<file path="src/rtl/sample2uart_mc.sv">
// rtl/sample2uart_mc.sv - multi-channel sample set to UART byte serializer; define SAMPLE2UART_SYNC_HEADER_EN to prefix each set with sync bytes 0xA5,0x5A
module sample2uart_mc #(
  parameter int SAMPLE_WIDTH = 16,
  parameter int NUM_CHANNELS = 2,
  parameter int LSB_FIRST    = 1,
  parameter int GUARD_CYCLES = 1
) (
  input  logic                                 in_clk,
  input  logic                                 in_rst,
  input  logic                                 in_sample_valid,
  input  logic [NUM_CHANNELS*SAMPLE_WIDTH-1:0] in_samples,
  input  logic                                 tx_busy,
  output logic [7:0]                           out_uart_frame,
  output logic                                 out_ready,
  output logic                                 out_busy,
  output logic [7:0]                           out_drop_count
);

  localparam int BYTES_PER_SAMPLE = SAMPLE_WIDTH / 8;
  localparam int PAYLOAD_BYTES    = NUM_CHANNELS * BYTES_PER_SAMPLE;
`ifdef SAMPLE2UART_SYNC_HEADER_EN
  localparam int HDR_BYTES        = 2;
`else
  localparam int HDR_BYTES        = 0;
`endif
  localparam int BYTES            = PAYLOAD_BYTES + HDR_BYTES;
  localparam int IDX_W            = (BYTES > 1) ? $clog2(BYTES) : 1;
  localparam logic [IDX_W-1:0] LAST_IDX   = IDX_W'(BYTES - 1);
  localparam logic [3:0]       GUARD_LOAD = 4'(GUARD_CYCLES);

  typedef enum logic [1:0] {
    S_IDLE,
    S_LOAD,
    S_WAIT
  } state_t;

  state_t                              r_state;
  state_t                              w_next;
  logic [NUM_CHANNELS*SAMPLE_WIDTH-1:0] r_cap;
  logic [IDX_W-1:0]                    r_idx;
  logic [3:0]                          r_guard;
  logic [7:0]                          r_frame;
  logic                                r_ready;
  logic [7:0]                          r_drop;
  logic                                w_accept;
  logic                                w_load;
  logic                                w_advance;
  logic [7:0]                          w_bytes [BYTES];

  // Send-order byte table: optional header, then channel 0 upward, bytes within
  // a sample in ascending or descending significance depending on LSB_FIRST.
`ifdef SAMPLE2UART_SYNC_HEADER_EN
  assign w_bytes[0] = 8'hA5;
  assign w_bytes[1] = 8'h5A;
`endif
  for (genvar c = 0; c < NUM_CHANNELS; c++) begin : g_chan
    for (genvar j = 0; j < BYTES_PER_SAMPLE; j++) begin : g_byte
      localparam int K = (LSB_FIRST != 0) ? j : (BYTES_PER_SAMPLE - 1 - j);
      assign w_bytes[HDR_BYTES + c*BYTES_PER_SAMPLE + j] = r_cap[c*SAMPLE_WIDTH + 8*K +: 8];
    end
  end

  // State register.
  always_ff @(posedge in_clk) begin
    if (in_rst) begin
      r_state <= S_IDLE;
    end else begin
      r_state <= w_next;
    end
  end

  // Next-state and control strobes; acceptance only from IDLE with TX idle.
  always_comb begin
    w_next    = r_state;
    w_accept  = 1'b0;
    w_load    = 1'b0;
    w_advance = 1'b0;
    case (r_state)
      S_IDLE: begin
        if (in_sample_valid && !tx_busy) begin
          w_accept = 1'b1;
          w_next   = S_LOAD;
        end
      end
      S_LOAD: begin
        w_load = 1'b1;
        w_next = S_WAIT;
      end
      S_WAIT: begin
        if (r_guard == 4'd0 && !tx_busy) begin
          if (r_idx != LAST_IDX) begin
            w_advance = 1'b1;
            w_next    = S_LOAD;
          end else begin
            w_next = S_IDLE;
          end
        end
      end
      default: w_next = S_IDLE;
    endcase
  end

  // Capture the whole set at acceptance so later input changes cannot leak in.
  always_ff @(posedge in_clk) begin
    if (in_rst) begin
      r_cap <= '0;
    end else if (w_accept) begin
      r_cap <= in_samples;
    end
  end

  // Byte index: cleared at acceptance, stepped after each completed handshake.
  always_ff @(posedge in_clk) begin
    if (in_rst) begin
      r_idx <= '0;
    end else if (w_accept) begin
      r_idx <= '0;
    end else if (w_advance) begin
      r_idx <= r_idx + IDX_W'(1);
    end
  end

  // Guard counter masks the TX block's late busy assertion after each strobe.
  always_ff @(posedge in_clk) begin
    if (in_rst) begin
      r_guard <= 4'd0;
    end else if (w_load) begin
      r_guard <= GUARD_LOAD;
    end else if (r_state == S_WAIT && r_guard != 4'd0) begin
      r_guard <= r_guard - 4'd1;
    end
  end

  // Frame register holds the last byte; ready is a one-cycle strobe per byte.
  always_ff @(posedge in_clk) begin
    if (in_rst) begin
      r_frame <= 8'h00;
      r_ready <= 1'b0;
    end else begin
      r_ready <= w_load;
      if (w_load) begin
        r_frame <= w_bytes[r_idx];
      end
    end
  end

  // Saturating count of sets offered while a set is still in flight.
  always_ff @(posedge in_clk) begin
    if (in_rst) begin
      r_drop <= 8'h00;
    end else if (in_sample_valid && r_state != S_IDLE && r_drop != 8'hFF) begin
      r_drop <= r_drop + 8'd1;
    end
  end

  assign out_uart_frame = r_frame;
  assign out_ready      = r_ready;
  assign out_busy       = (r_state != S_IDLE);
  assign out_drop_count = r_drop;

endmodule
</file>
<file path="config.mk">
export PLATFORM = ihp-sg13g2
export DESIGN_NAME = sample2uart_mc
export DESIGN_NICKNAME = d
export VERILOG_FILES = /design/src/rtl/sample2uart_mc.sv
export SDC_FILE = /design/constraint.sdc
export NUM_CORES = 1
export LEC_CHECK = 0
export ABC_AREA = 0
export ABC_CLOCK_PERIOD_IN_PS = 900
export BUFFER_PORTS_ARGS = -buffer_cell sg13g2_buf_2
export CAP_MARGIN = 20
export CORE_MARGIN = 17
export CORE_UTILIZATION = 49
export CTS_CLUSTER_SIZE = 4
export DETAILED_ROUTE_END_ITERATION = 16
export PLACE_DENSITY = 0.74
export SLEW_MARGIN = 20
export SYNTH_ARGS = -nofsm -noshare
export SYNTH_HDL_FRONTEND = slang
export SYNTH_SLANG_ARGS = --single-unit
</file>
<file path="constraint.sdc">
create_clock -name in_clk -period 0.9 [get_ports in_clk]
set_input_delay 0.135 -clock in_clk [delete_from_list [all_inputs] [get_ports in_clk]]
set_output_delay 0.135 -clock in_clk [all_outputs]
set_load 0.01 [all_outputs]
</file>
==> summary.txt, run 1 <==
Hold Path Origin - tx_busy
Crit. End Element - flop
Period minus WS final - 1003 ps
Vias in the first global route - 2535
Slew Limit Headroom - 89.73%
Critical path startpoint category - flop
Warnings, synthesis - 1
Reg2Reg Launch Point - r_state[1]$_SDFFE_PP0P_
Crit-path max FO - 7
Final Hold Fails - 0
DP Area - 6396 µm²
PwrDens - 797.7 nW/µm²
Final worst slack - -102.8 ps
Row cnt - 26
Status - finished with violations
Via Count - 2535
Synth Register Bits - 57
Sw Share - 17.09%
Post-synthesis cell area - 5138 µm²
Total wire length - 11.37 mm
Avg WL per Cell - 23.59 µm
DRT iter0 DRCs - 151
CP required - 1100 ps
Worst skew pair latency - 320 ps
Hold Path Depth - 4
Yosys cell types - 27
CTS Buf Count - 17
Share of post-route cells with drive strength above 1 - 45.64%
Internal power - 0.005294 W
FILL cells - 354
Failing checks - max-fanout violations, negative setup slack
Core area - 10000 µm²
Slew @ Worst Pin - 257.6 ps
Area Growth Syn to Fin - 55.79%
Net Switching - 0.001092 W
Clock-pin slew on the worst setup and hold paths - 30 ps
Pre-CTS setup slack - -59.97 ps
Residual DRC - 0
Clock skew - 2.529 ps
Final HPWL DP - 7.411 mm
DRT Pass-1 Iters - 4
Reg2Reg Depth - 6
Clock sinks - 57
FF-to-FF setup slack - -100 ps
First-pass GRT wire length - 16.78 mm
Worst Hold Endpoint - r_idx[1]$_SDFFE_PP0P_
Nets - 513
Sequential cell area - 2801 µm²
Logic pwr share - 10.7%
Antenna cells - 0
Die Wd - 136.4 µm
CTS max path bufs - 2
CTS tree - done
Cell area after layout - 8005 µm²
Worst hold path type - in -> reg
Worst vdd ir - 7.165 mV
Maximum clock rate - 0.9972 GHz
H-tree depth - 4
GP Congestion - 0.4819
Antenna Violating Nets Remaining - 0
Reg power frac - 56.2%
IO buf count - 53
GR Util All Layers - 8.347%
Worst hold slack - 152.9 ps
# IOs - 54
Arr. time, crit path - 1200 ps
Via density - 5.259
Critical R2R Capture - r_idx[0]$_SDFFE_PP0P_
Final Cycle Share - 111.4%
Mapped Avg Cell Area - 18.96 µm²
RSZ-0062 raised after global routing - true
Setup-failing EPs final - 38
Slew Limit Fails - 0
Seq/Total Area, Yosys - 54.35%
Max Cap Viol - 0
Initial antenna violation count - 0
Die area - 18610 µm²
Tapcell Cnt - 0
Total grt overflow - 0
Multi-input logic area - 2326 µm²
Syn Inst Count - 271
Initial Util - 51.38%
Leak Pwr - 206.1 nW
WS Path Type - reg -> reg
Max-fanout violation count - 1
Clock power frac - 33.0%
Chip Height - 136.4 µm
Root buf cell - buf_4
Largest net degree at the start of global routing - 17
==> worst max-delay path, stage by stage, from the launching register on <==
cell and delay (ps):
dfrbpq_2 190, or2_1 150, nor3_2 170, buf_8 140
buf_16 80, buf_1 90, nor4_2 50
==> power groups by stage <==
stage / registers, W / logic, W / clock network, W
global route: 0.00359 / 0.000731 / 0.00227
detailed placement: 0.00361 / 0.000435 / 0
floorplan: 0.00360 / 0.000257 / 0
finish: 0.00359 / 0.000686 / 0.00211
CTS: 0.00359 / 0.000620 / 0.00214
global placement: 0.00361 / 0.000428 / 0
==> logic make-up (layout without fill, tap and decap cells) <==
logic type	Yosys count	count (layout)	synth area share [%]
AO/OA/AOI/OAI	56	56	13.13
XOR/XNOR	1	1	0.2825
buffers and inverters	27	182	4.379
flip-flops	57	57	54.35
multiplexers	12	12	7.345
other	1	57	0.1413
AND/OR/NAND/NOR	117	117	20.38
==> how the worst max path moves through the flow <==
stage / cells after the start / to / start
5_1_grt: 6 / r_idx[0]$_SDFFE_PP0P_ / r_state[1]$_SDFFE_PP0P_
3_3_place_gp: 4 / r_idx[1]$_SDFFE_PP0P_ / r_state[0]$_SDFFE_PP0P_
6_report: 6 / r_idx[0]$_SDFFE_PP0P_ / r_state[1]$_SDFFE_PP0P_
4_1_cts: 3 / out_busy / r_state[0]$_SDFFE_PP0P_
2_1_floorplan: 5 / r_cap[10]$_SDFFE_PP0P_ / r_state[1]$_SDFFE_PP0P_
3_5_place_dp: 4 / r_idx[0]$_SDFFE_PP0P_ / r_state[0]$_SDFFE_PP0P_
==> stage by stage <==
stage	power [W]	std cells	setup TNS, ps	util [%]
6_report	0.006385	482	-2674	80.04
5_1_grt	0.006594	482	-5018	80.04
4_1_cts	0.006346	476	-442.8	77.92
2_1_floorplan	0.003862	327	-2137	-
3_3_place_gp	0.004037	411	-33.62	63.95
3_5_place_dp	0.004047	411	-242.2	63.95
==> routing by layer <==
layer / wire length (µm) / GRT usage (%) / share of wire, % / vias up
Metal1: - / - / - / 1346
Metal4: 554 / 0.07637 / 4.9 / 2
Metal2: 6517 / 23.24 / 57 / 1101
Metal3: 4292 / 11.49 / 38 / 86
Metal5: 6 / 0 / 0.053 / -
==> sequential cells by signal, summed over array words and instances (netlist names) <==
register and cells:
r_cap 32, out_uart_frame 8, r_state 2, out_drop_count 8, out_ready 1, r_guard 4, r_idx 2
==> cell type report <==
cell class	instances	area share, %
tie cells	57	5.168
clock inverters	7	0.4760
flip-flops and latches	57	35.00
clock buffers	17	4.896
repair buffers	146	24.59
inverters	12	0.8160
multi-input cells	186	29.06
==> synthesized netlist by cell type <==
library cell / instances / area share, %
a21oi_1: 17 / 3.0
a21oi_2: 28 / 7.9
a22oi_1: 8 / 1.7
and2_1: 3 / 0.53
and4_1: 2 / 0.57
buf_1: 11 / 1.6
buf_2: 1 / 0.18
buf_8: 3 / 1.4
dfrbpq_1: 57 / 54
inv_1: 12 / 1.3
mux2_1: 4 / 1.4
mux4_1: 8 / 5.9
nand2_1: 43 / 6.1
nand2_2: 28 / 5.9
nand2b_1: 3 / 0.53
nand3_1: 2 / 0.35
nand4_1: 1 / 0.21
nor2_1: 15 / 2.1
nor2b_1: 6 / 1.1
nor3_1: 4 / 0.71
nor3_2: 1 / 0.32
nor4_1: 5 / 1.1
o21ai_1: 3 / 0.53
or2_1: 1 / 0.18
or3_1: 3 / 0.74
tiehi: 1 / 0.14
xnor2_1: 1 / 0.28
==> layout by cell type (no fill, tap or decap), types with 2 or more instances in the layout <==
cell	instances
dfrbpq_2	5
nor4_2	3
buf_1	21
nand2b_1	3
nor3_1	2
o21ai_1	3
nor4_1	2
nand2_2	64
inv_1	19
nor3_2	3
dfrbpq_1	52
a21oi_2	31
buf_16	8
nand3_1	2
nor2_2	4
nor2_1	11
tiehi	57
nor2b_1	5
or3_1	3
buf_8	25
and2_1	3
buf_2	71
nand2_1	7
a21oi_1	14
and4_1	2
a22oi_1	8
dlygate4sd3_1	33
buf_4	5
mux4_1	8
mux2_1	4
==> repair_timing <==
| item | CTS | global route |
|---|---|---|
| gates resized for setup | 58 | 30 |
| hold buffers | 33 | 0 |
| hold endpoints to repair | 33 | 0 |
| gates cloned | 0 | 0 |
| pin swaps | 29 | 29 |
| setup buffers | 8 | 6 |
| endpoints found under the setup margin | 34 | 63 |
No activity file was read; power rests on OpenSTA's default activity.
==> run 2: changes to the inputs <==
- BUFFER_PORTS_ARGS: -buffer_cell sg13g2_buf_2 -> not set
- DONT_BUFFER_PORTS: not set -> 1
- PLACE_DENSITY: 0.74 -> 0.67
==> run 2 against run 1 <==
Compared with the run above:
- the run ends with negative hold slack, max-fanout violations, negative setup slack unresolved
- final cell count down 18%
- combinational power fell by 39%
- via count down 16%
- power decreased by 4.0%
- worst setup slack better by 54 ps
- core utilization fell by 12 points
- critical path type unchanged
- largest power group unchanged
- highest routed layer is now Metal4
==> summary.txt, run 2 (synthesized netlist as in run 1, its figures left out) <==
Slew @ Worst Pin - 185.1 ps (was 257.6 ps)
Initial Util - 51.38% (unchanged)
PwrDens - 901.8 nW/µm² (was 797.7 nW/µm²)
CTS Buf Count - 17 (unchanged)
Slew Limit Fails - 0 (unchanged)
Worst skew pair latency - 320 ps (about the same)
Die area - 18610 µm² (unchanged)
Internal power - 0.005117 W (was 0.005294 W)
Largest net degree at the start of global routing - 47 (was 17)
Clock power frac - 34.6% (was 33.0%)
DRT iter0 DRCs - 161 (was 151)
CP required - 1110 ps (was 1100 ps)
Slowest-stage cell, CP - or3_2 (was dfrbpq_2)
Most frequent cells in the layout - 57 x nand2_2, 57 x tiehi, 52 x dfrbpq_1 (was 71 x buf_2, 64 x nand2_2, 57 x tiehi)
Crit path max-delay family - simple AND/OR/NAND/NOR gates (unchanged)
Nets - 424 (was 513)
Max Cap Viol - 0 (unchanged)
Max-fanout violation count - 1 (unchanged)
Failing checks - negative hold slack, max-fanout violations, negative setup slack (was max-fanout violations, negative setup slack)
# IOs - 54 (unchanged)
Arr. time, crit path - 1160 ps (was 1200 ps)
Leak Pwr - 246.0 nW (was 206.1 nW)
GR Util All Layers - 7.070% (was 8.347%)
Reg power frac - 58.6% (was 56.2%)
Die Wd - 136.4 µm (unchanged)
Total chip power - 0.006128 W (was 0.006385 W)
CP Buf/Inv Count - 1 (was 3)
Root buf cell - buf_4 (unchanged)
Clock skew - 2.589 ps (was 2.529 ps)
Slowest stage delay, CP - 250 ps (was 190 ps)
Vias in the first global route - 2152 (was 2535)
Cell area after layout - 6795 µm² (was 8005 µm²)
Total grt overflow - 0 (unchanged)
Clock-pin slew on the worst setup and hold paths - 30 ps (about the same)
Net Switching - 0.001010 W (was 0.001092 W)
Sw Share - 16.49% (was 17.09%)
Via density - 5.443 (was 5.259)
Status - finished with violations (unchanged)
Setup-failing EPs final - 35 (was 38)
Row cnt - 26 (unchanged)
GP Congestion - 0.4847 (was 0.4819)
IO buf count - 0 (was 53)
Area Growth Syn to Fin - 32.24% (was 55.79%)
WS Path Type - reg -> reg (unchanged)
Initial antenna violation count - 0 (unchanged)
Antenna cells - 0 (unchanged)
Critical path, cell by cell - or2_1 > or3_2 > buf_4 > nand2_1 > a21oi_2 (was or2_1 > nor3_2 > buf_8 > buf_16 > buf_1 > nor4_2)
Avg WL per Cell - 24.24 µm (was 23.59 µm)
Maximum clock rate - 1.054 GHz (was 0.9972 GHz)
Crit. End Element - flop (unchanged)
DP Area - 5808 µm² (was 6396 µm²)
Period minus WS final - 948.8 ps (was 1003 ps)
Chip Height - 136.4 µm (unchanged)
Core area - 10000 µm² (unchanged)
Critical path startpoint category - flop (unchanged)
DRT Pass-1 Iters - 5 (was 4)
Number of flip-flops in the largest register - 32 (unchanged)
Most flop-heavy register - r_cap (unchanged)
Crit-path max FO - 6 (was 7)
RSZ-0062 raised after global routing - true (unchanged)
Total wire length - 9.527 mm (was 11.37 mm)
CTS max path bufs - 2 (unchanged)
Worst hold path type - in -> reg (unchanged)
Worst vdd ir - 17.68 mV (was 7.165 mV)
Worst hold slack - -137.6 ps (was 152.9 ps)
Antenna Violating Nets Remaining - 0 (unchanged)
Logic pwr share - 6.8% (was 10.7%)
Slew Limit Headroom - 92.62% (was 89.73%)
H-tree depth - 4 (unchanged)
CTS Hold Bufs - 2 (was 33)
Final Cycle Share - 105.4% (was 111.4%)
Final worst slack - -48.81 ps (was -102.8 ps)
Final HPWL DP - 6.770 mm (was 7.411 mm)
Final Hold Fails - 47 (was 0)
CTS tree - done (unchanged)
Via Count - 2139 (was 2535)
Tapcell Cnt - 0 (unchanged)
Clock sinks - 57 (unchanged)
Residual DRC - 0 (unchanged)
First-pass GRT wire length - 13.92 mm (was 16.78 mm)
Share of post-route cells with drive strength above 1 - 39.69% (was 45.64%)
## run 2: path summary, 6_finish.rpt
kind | start | end | slack (ps) | cells past startpoint
setup / recovery | r_state[1]$_SDFFE_PP0P_ | r_cap[12]$_SDFFE_PP0P_ | -50 | 5
hold / removal | in_rst | r_cap[10]$_SDFFE_PP0P_ | -140 | 1
setup reg to reg | r_state[1]$_SDFFE_PP0P_ | r_cap[12]$_SDFFE_PP0P_ | -50 | 5
hold reg to reg | r_guard[3]$_SDFFE_PP0P_ | r_guard[3]$_SDFFE_PP0P_ | 290 | 2
## run 2: layout make-up
type,count,area [µm²]
clock buffers,17,391.9
clock inverters,7,38.10
fillers,473,3206
inverters,12,65.32
multi-input cells,186,2337
flip-flops and latches,57,2801
tie cells,57,413.7
repair buffers,57,747.5
## run 2: stage by stage
stage | instances | utilization [%] | setup slack [ps] | TNS (ps)
2_1_floorplan | 327 | - | -76.10 | -2137
3_3_place_gp | 352 | 58.07 | -14.01 | -21.44
3_5_place_dp | 352 | 58.07 | -14.34 | -67.43
4_1_cts | 382 | 63.48 | -23.24 | -86.22
5_1_grt | 393 | 67.94 | -95.87 | -2626
6_report | 393 | 67.94 | -48.81 | -871.9
## run 2: power groups by stage
stage                     registers, W  logic [W]  clock network [W]
after global routing           0.00360   0.000453            0.00227
final                          0.00359   0.000417            0.00212
after floorplan                0.00360   0.000257                  0
after global placement         0.00361   0.000310                  0
after detailed placement       0.00361   0.000315                  0
after CTS                      0.00358   0.000332            0.00214
## run 2: repair_timing
| item | CTS | global route |
|---|---|---|
| endpoints found under the setup margin | 23 | 55 |
| endpoints found under the hold margin | 44 | 47 |
| gates cloned | 0 | 0 |
| pin swaps | 2 | 33 |
| resized for setup | 9 | 66 |
| setup buffers | 4 | 11 |
## run 2: per-layer routing
| layer | vias up | wire length (µm) | GRT usage [%] |
|---|---|---|---|
| Metal1 | 1158 | - | - |
| Metal5 | - | 0 | 0 |
| Metal4 | 0 | 150 | 0 |
| Metal2 | 951 | 5203 | 17.74 |
| Metal3 | 30 | 4172 | 11.28 |
==> run 3: changes to the inputs <==
- CELL_PAD_IN_SITES_DETAIL_PLACEMENT: not set -> 0
- CELL_PAD_IN_SITES_GLOBAL_PLACEMENT: not set -> 1
- CORE_UTILIZATION: 49 -> 45
- PLACE_DENSITY: 0.67 -> 0.75
==> run 3 against run 2 <==
Compared with the run above:
- the flow still finishes with violations (negative hold slack, max-fanout violations, negative setup slack)
- via count shrank 2.8%
- register-to-register slack is essentially flat
- worst setup slack worse by 3.6 ps
- sequential share of layout area decreased by 1.3 points
- critical path depth down 2
- clock skew about the same
- core utilization fell by 3.4 points
- wire length shrank 2.5%
- sequential power barely moved
==> summary.txt, run 3 (synthesized netlist as in run 1, its figures left out) <==
Status - finished with violations (unchanged)
Failing checks - negative hold slack, max-fanout violations, negative setup slack (unchanged)
Maximum clock rate - 1.050 GHz (was 1.054 GHz)
Antenna cells - 0 (unchanged)
Net Switching - 0.001053 W (was 0.001010 W)
Via density - 5.187 (was 5.443)
Residual DRC - 0 (unchanged)
Clock power frac - 35.8% (was 34.6%)
GP Congestion - 0.4950 (was 0.4847)
Most flop-heavy register - r_cap (unchanged)
H-tree depth - 4 (unchanged)
Final Hold Fails - 44 (was 47)
Share of post-route cells with drive strength above 1 - 38.65% (was 39.69%)
FF-to-FF setup slack - -40 ps (was -50 ps)
Total grt overflow - 0 (unchanged)
Avg WL per Cell - 23.15 µm (was 24.24 µm)
Clock-pin slew on the worst setup and hold paths - 30 ps (about the same)
Slowest-stage cell, CP - dfrbpq_2 (was or3_2)
Cell area after layout - 7016 µm² (was 6795 µm²)
WS Path Type - reg -> out (was reg -> reg)
Vias in the first global route - 2314 (was 2152)
Largest net degree at the start of global routing - 47 (unchanged)
Max-fanout violation count - 1 (unchanged)
Core area - 10880 µm² (was 10000 µm²)
Crit-path max FO - 4 (was 6)
CTS tree - done (unchanged)
Number of flip-flops in the largest register - 32 (unchanged)
Period minus WS final - 952.5 ps (was 948.8 ps)
Setup-failing EPs final - 28 (was 35)
Slew Limit Fails - 0 (unchanged)
Chip Height - 140.9 µm (was 136.4 µm)
Clock skew - 2.688 ps (was 2.589 ps)
CTS Buf Count - 17 (unchanged)
Root buf cell - buf_4 (unchanged)
Slew @ Worst Pin - 193.7 ps (was 185.1 ps)
Worst vdd ir - 16.25 mV (was 17.68 mV)
DRT Pass-1 Iters - 4 (was 5)
First-pass GRT wire length - 14.81 mm (was 13.92 mm)
Via Count - 2080 (was 2139)
Final worst slack - -52.45 ps (was -48.81 ps)
Initial antenna violation count - 0 (unchanged)
Final HPWL DP - 6.852 mm (was 6.770 mm)
Commonest non-fill, non-tap cell in the layout - nand2_2
Area Growth Syn to Fin - 36.55% (was 32.24%)
Initial Util - 47.25% (was 51.38%)
Worst hold path type - in -> reg (unchanged)
CP Buf/Inv Count - 2 (was 1)
Final Cycle Share - 105.8% (was 105.4%)
Row cnt - 27 (was 26)
Crit. End Element - output pin (was flop)
Final TNS setup - -674.8 ps (was -871.9 ps)
Slew Limit Headroom - 92.27% (was 92.62%)
Critical path, cell by cell - or2_1 > buf_1 > buf_2 (was or2_1 > or3_2 > buf_4 > nand2_1 > a21oi_2)
Reg power frac - 56.8% (was 58.6%)
Max Cap Viol - 0 (unchanged)
Tapcell Cnt - 0 (unchanged)
Slowest stage delay, CP - 190 ps (was 250 ps)
Nets - 424 (unchanged)
PwrDens - 901.0 nW/µm² (was 901.8 nW/µm²)
Die area - 19840 µm² (was 18610 µm²)
Arr. time, crit path - 820 ps (was 1160 ps)
IO buf count - 0 (unchanged)
# IOs - 54 (unchanged)
CTS max path bufs - 2 (unchanged)
Total wire length - 9.285 mm (was 9.527 mm)
Crit path max-delay family - flip-flops (was simple AND/OR/NAND/NOR gates)
Antenna Violating Nets Remaining - 0 (unchanged)
Worst skew pair latency - 330 ps (was 320 ps)
DP Area - 5824 µm² (was 5808 µm²)
Leak Pwr - 288.0 nW (was 246.0 nW)
DRT iter0 DRCs - 126 (was 161)
Most frequent cells in the layout - 61 x nand2_2, 57 x tiehi, 52 x dfrbpq_1 (was 57 x nand2_2, 57 x tiehi, 52 x dfrbpq_1)
Clock sinks - 57 (unchanged)
RSZ-0062 raised after global routing - true (unchanged)
FILL cells - 547 (was 473)
Pre-CTS setup slack - -88.42 ps (was -14.34 ps)
Worst hold slack - -145.1 ps (was -137.6 ps)
Logic pwr share - 7.5% (was 6.8%)
Internal power - 0.005268 W (was 0.005117 W)
Die Wd - 140.9 µm (was 136.4 µm)
Sw Share - 16.66% (was 16.49%)
CP required - 760 ps (was 1110 ps)
Critical path startpoint category - flop (unchanged)
GR Util All Layers - 6.808% (was 7.070%)
## run 3: power groups by stage
stage | Sequential, W | Clock [W] | Combinational, W
after floorplan | 0.00360 | 0 | 0.000257
after global placement | 0.00361 | 0 | 0.000316
after detailed placement | 0.00361 | 0 | 0.000321
after CTS | 0.00359 | 0.00230 | 0.000391
after global routing | 0.00359 | 0.00243 | 0.000512
final | 0.00359 | 0.00226 | 0.000472
## run 3: layout make-up
cell class	instances	area [µm²]	area share, %
flip-flops and latches	57	2801	39.93
clock inverters	7	38.10	0.5431
multi-input cells	186	2346	33.44
repair buffers	57	901.8	12.85
inverters	12	65.32	0.9310
tie cells	57	413.7	5.896
clock buffers	25	450.0	6.413
## run 3: worst paths after layout
kind / start / to / depth (start not counted)
worst max-delay path: r_state[1]$_SDFFE_PP0P_ / out_busy / 3
worst min register to register: r_cap[14]$_SDFFE_PP0P_ / r_cap[14]$_SDFFE_PP0P_ / 2
worst min-delay path: in_rst / r_cap[4]$_SDFFE_PP0P_ / 1
worst max register to register: r_state[1]$_SDFFE_PP0P_ / r_cap[2]$_SDFFE_PP0P_ / 6
## run 3: per-stage QoR
stage | total power [W] | instances | util, %
2_1_floorplan | 0.003862 | 327 | -
3_3_place_gp | 0.003929 | 352 | 53.55
3_5_place_dp | 0.003936 | 352 | 53.55
4_1_cts | 0.006279 | 394 | 61.11
5_1_grt | 0.006537 | 401 | 64.51
6_report | 0.006322 | 401 | 64.51
## run 3: repair_timing
item                                    4_1_cts  5_1_grt
setup buffers                                 7        7
pin swaps                                    40       29
gates resized for setup                      48       36
endpoints found under the setup margin       47       58
endpoints found under the hold margin        45       41
hold buffers                                  3        2
## run 3: routing by layer
| metal | up-vias | GRT usage (%) | wire length [µm] |
|---|---|---|---|
| Metal5 | - | 0 | 0 |
| Metal1 | 1165 | - | - |
| Metal4 | 0 | 0 | 26 |
| Metal2 | 904 | 16.34 | 5095 |
| Metal3 | 11 | 11.42 | 4163 |
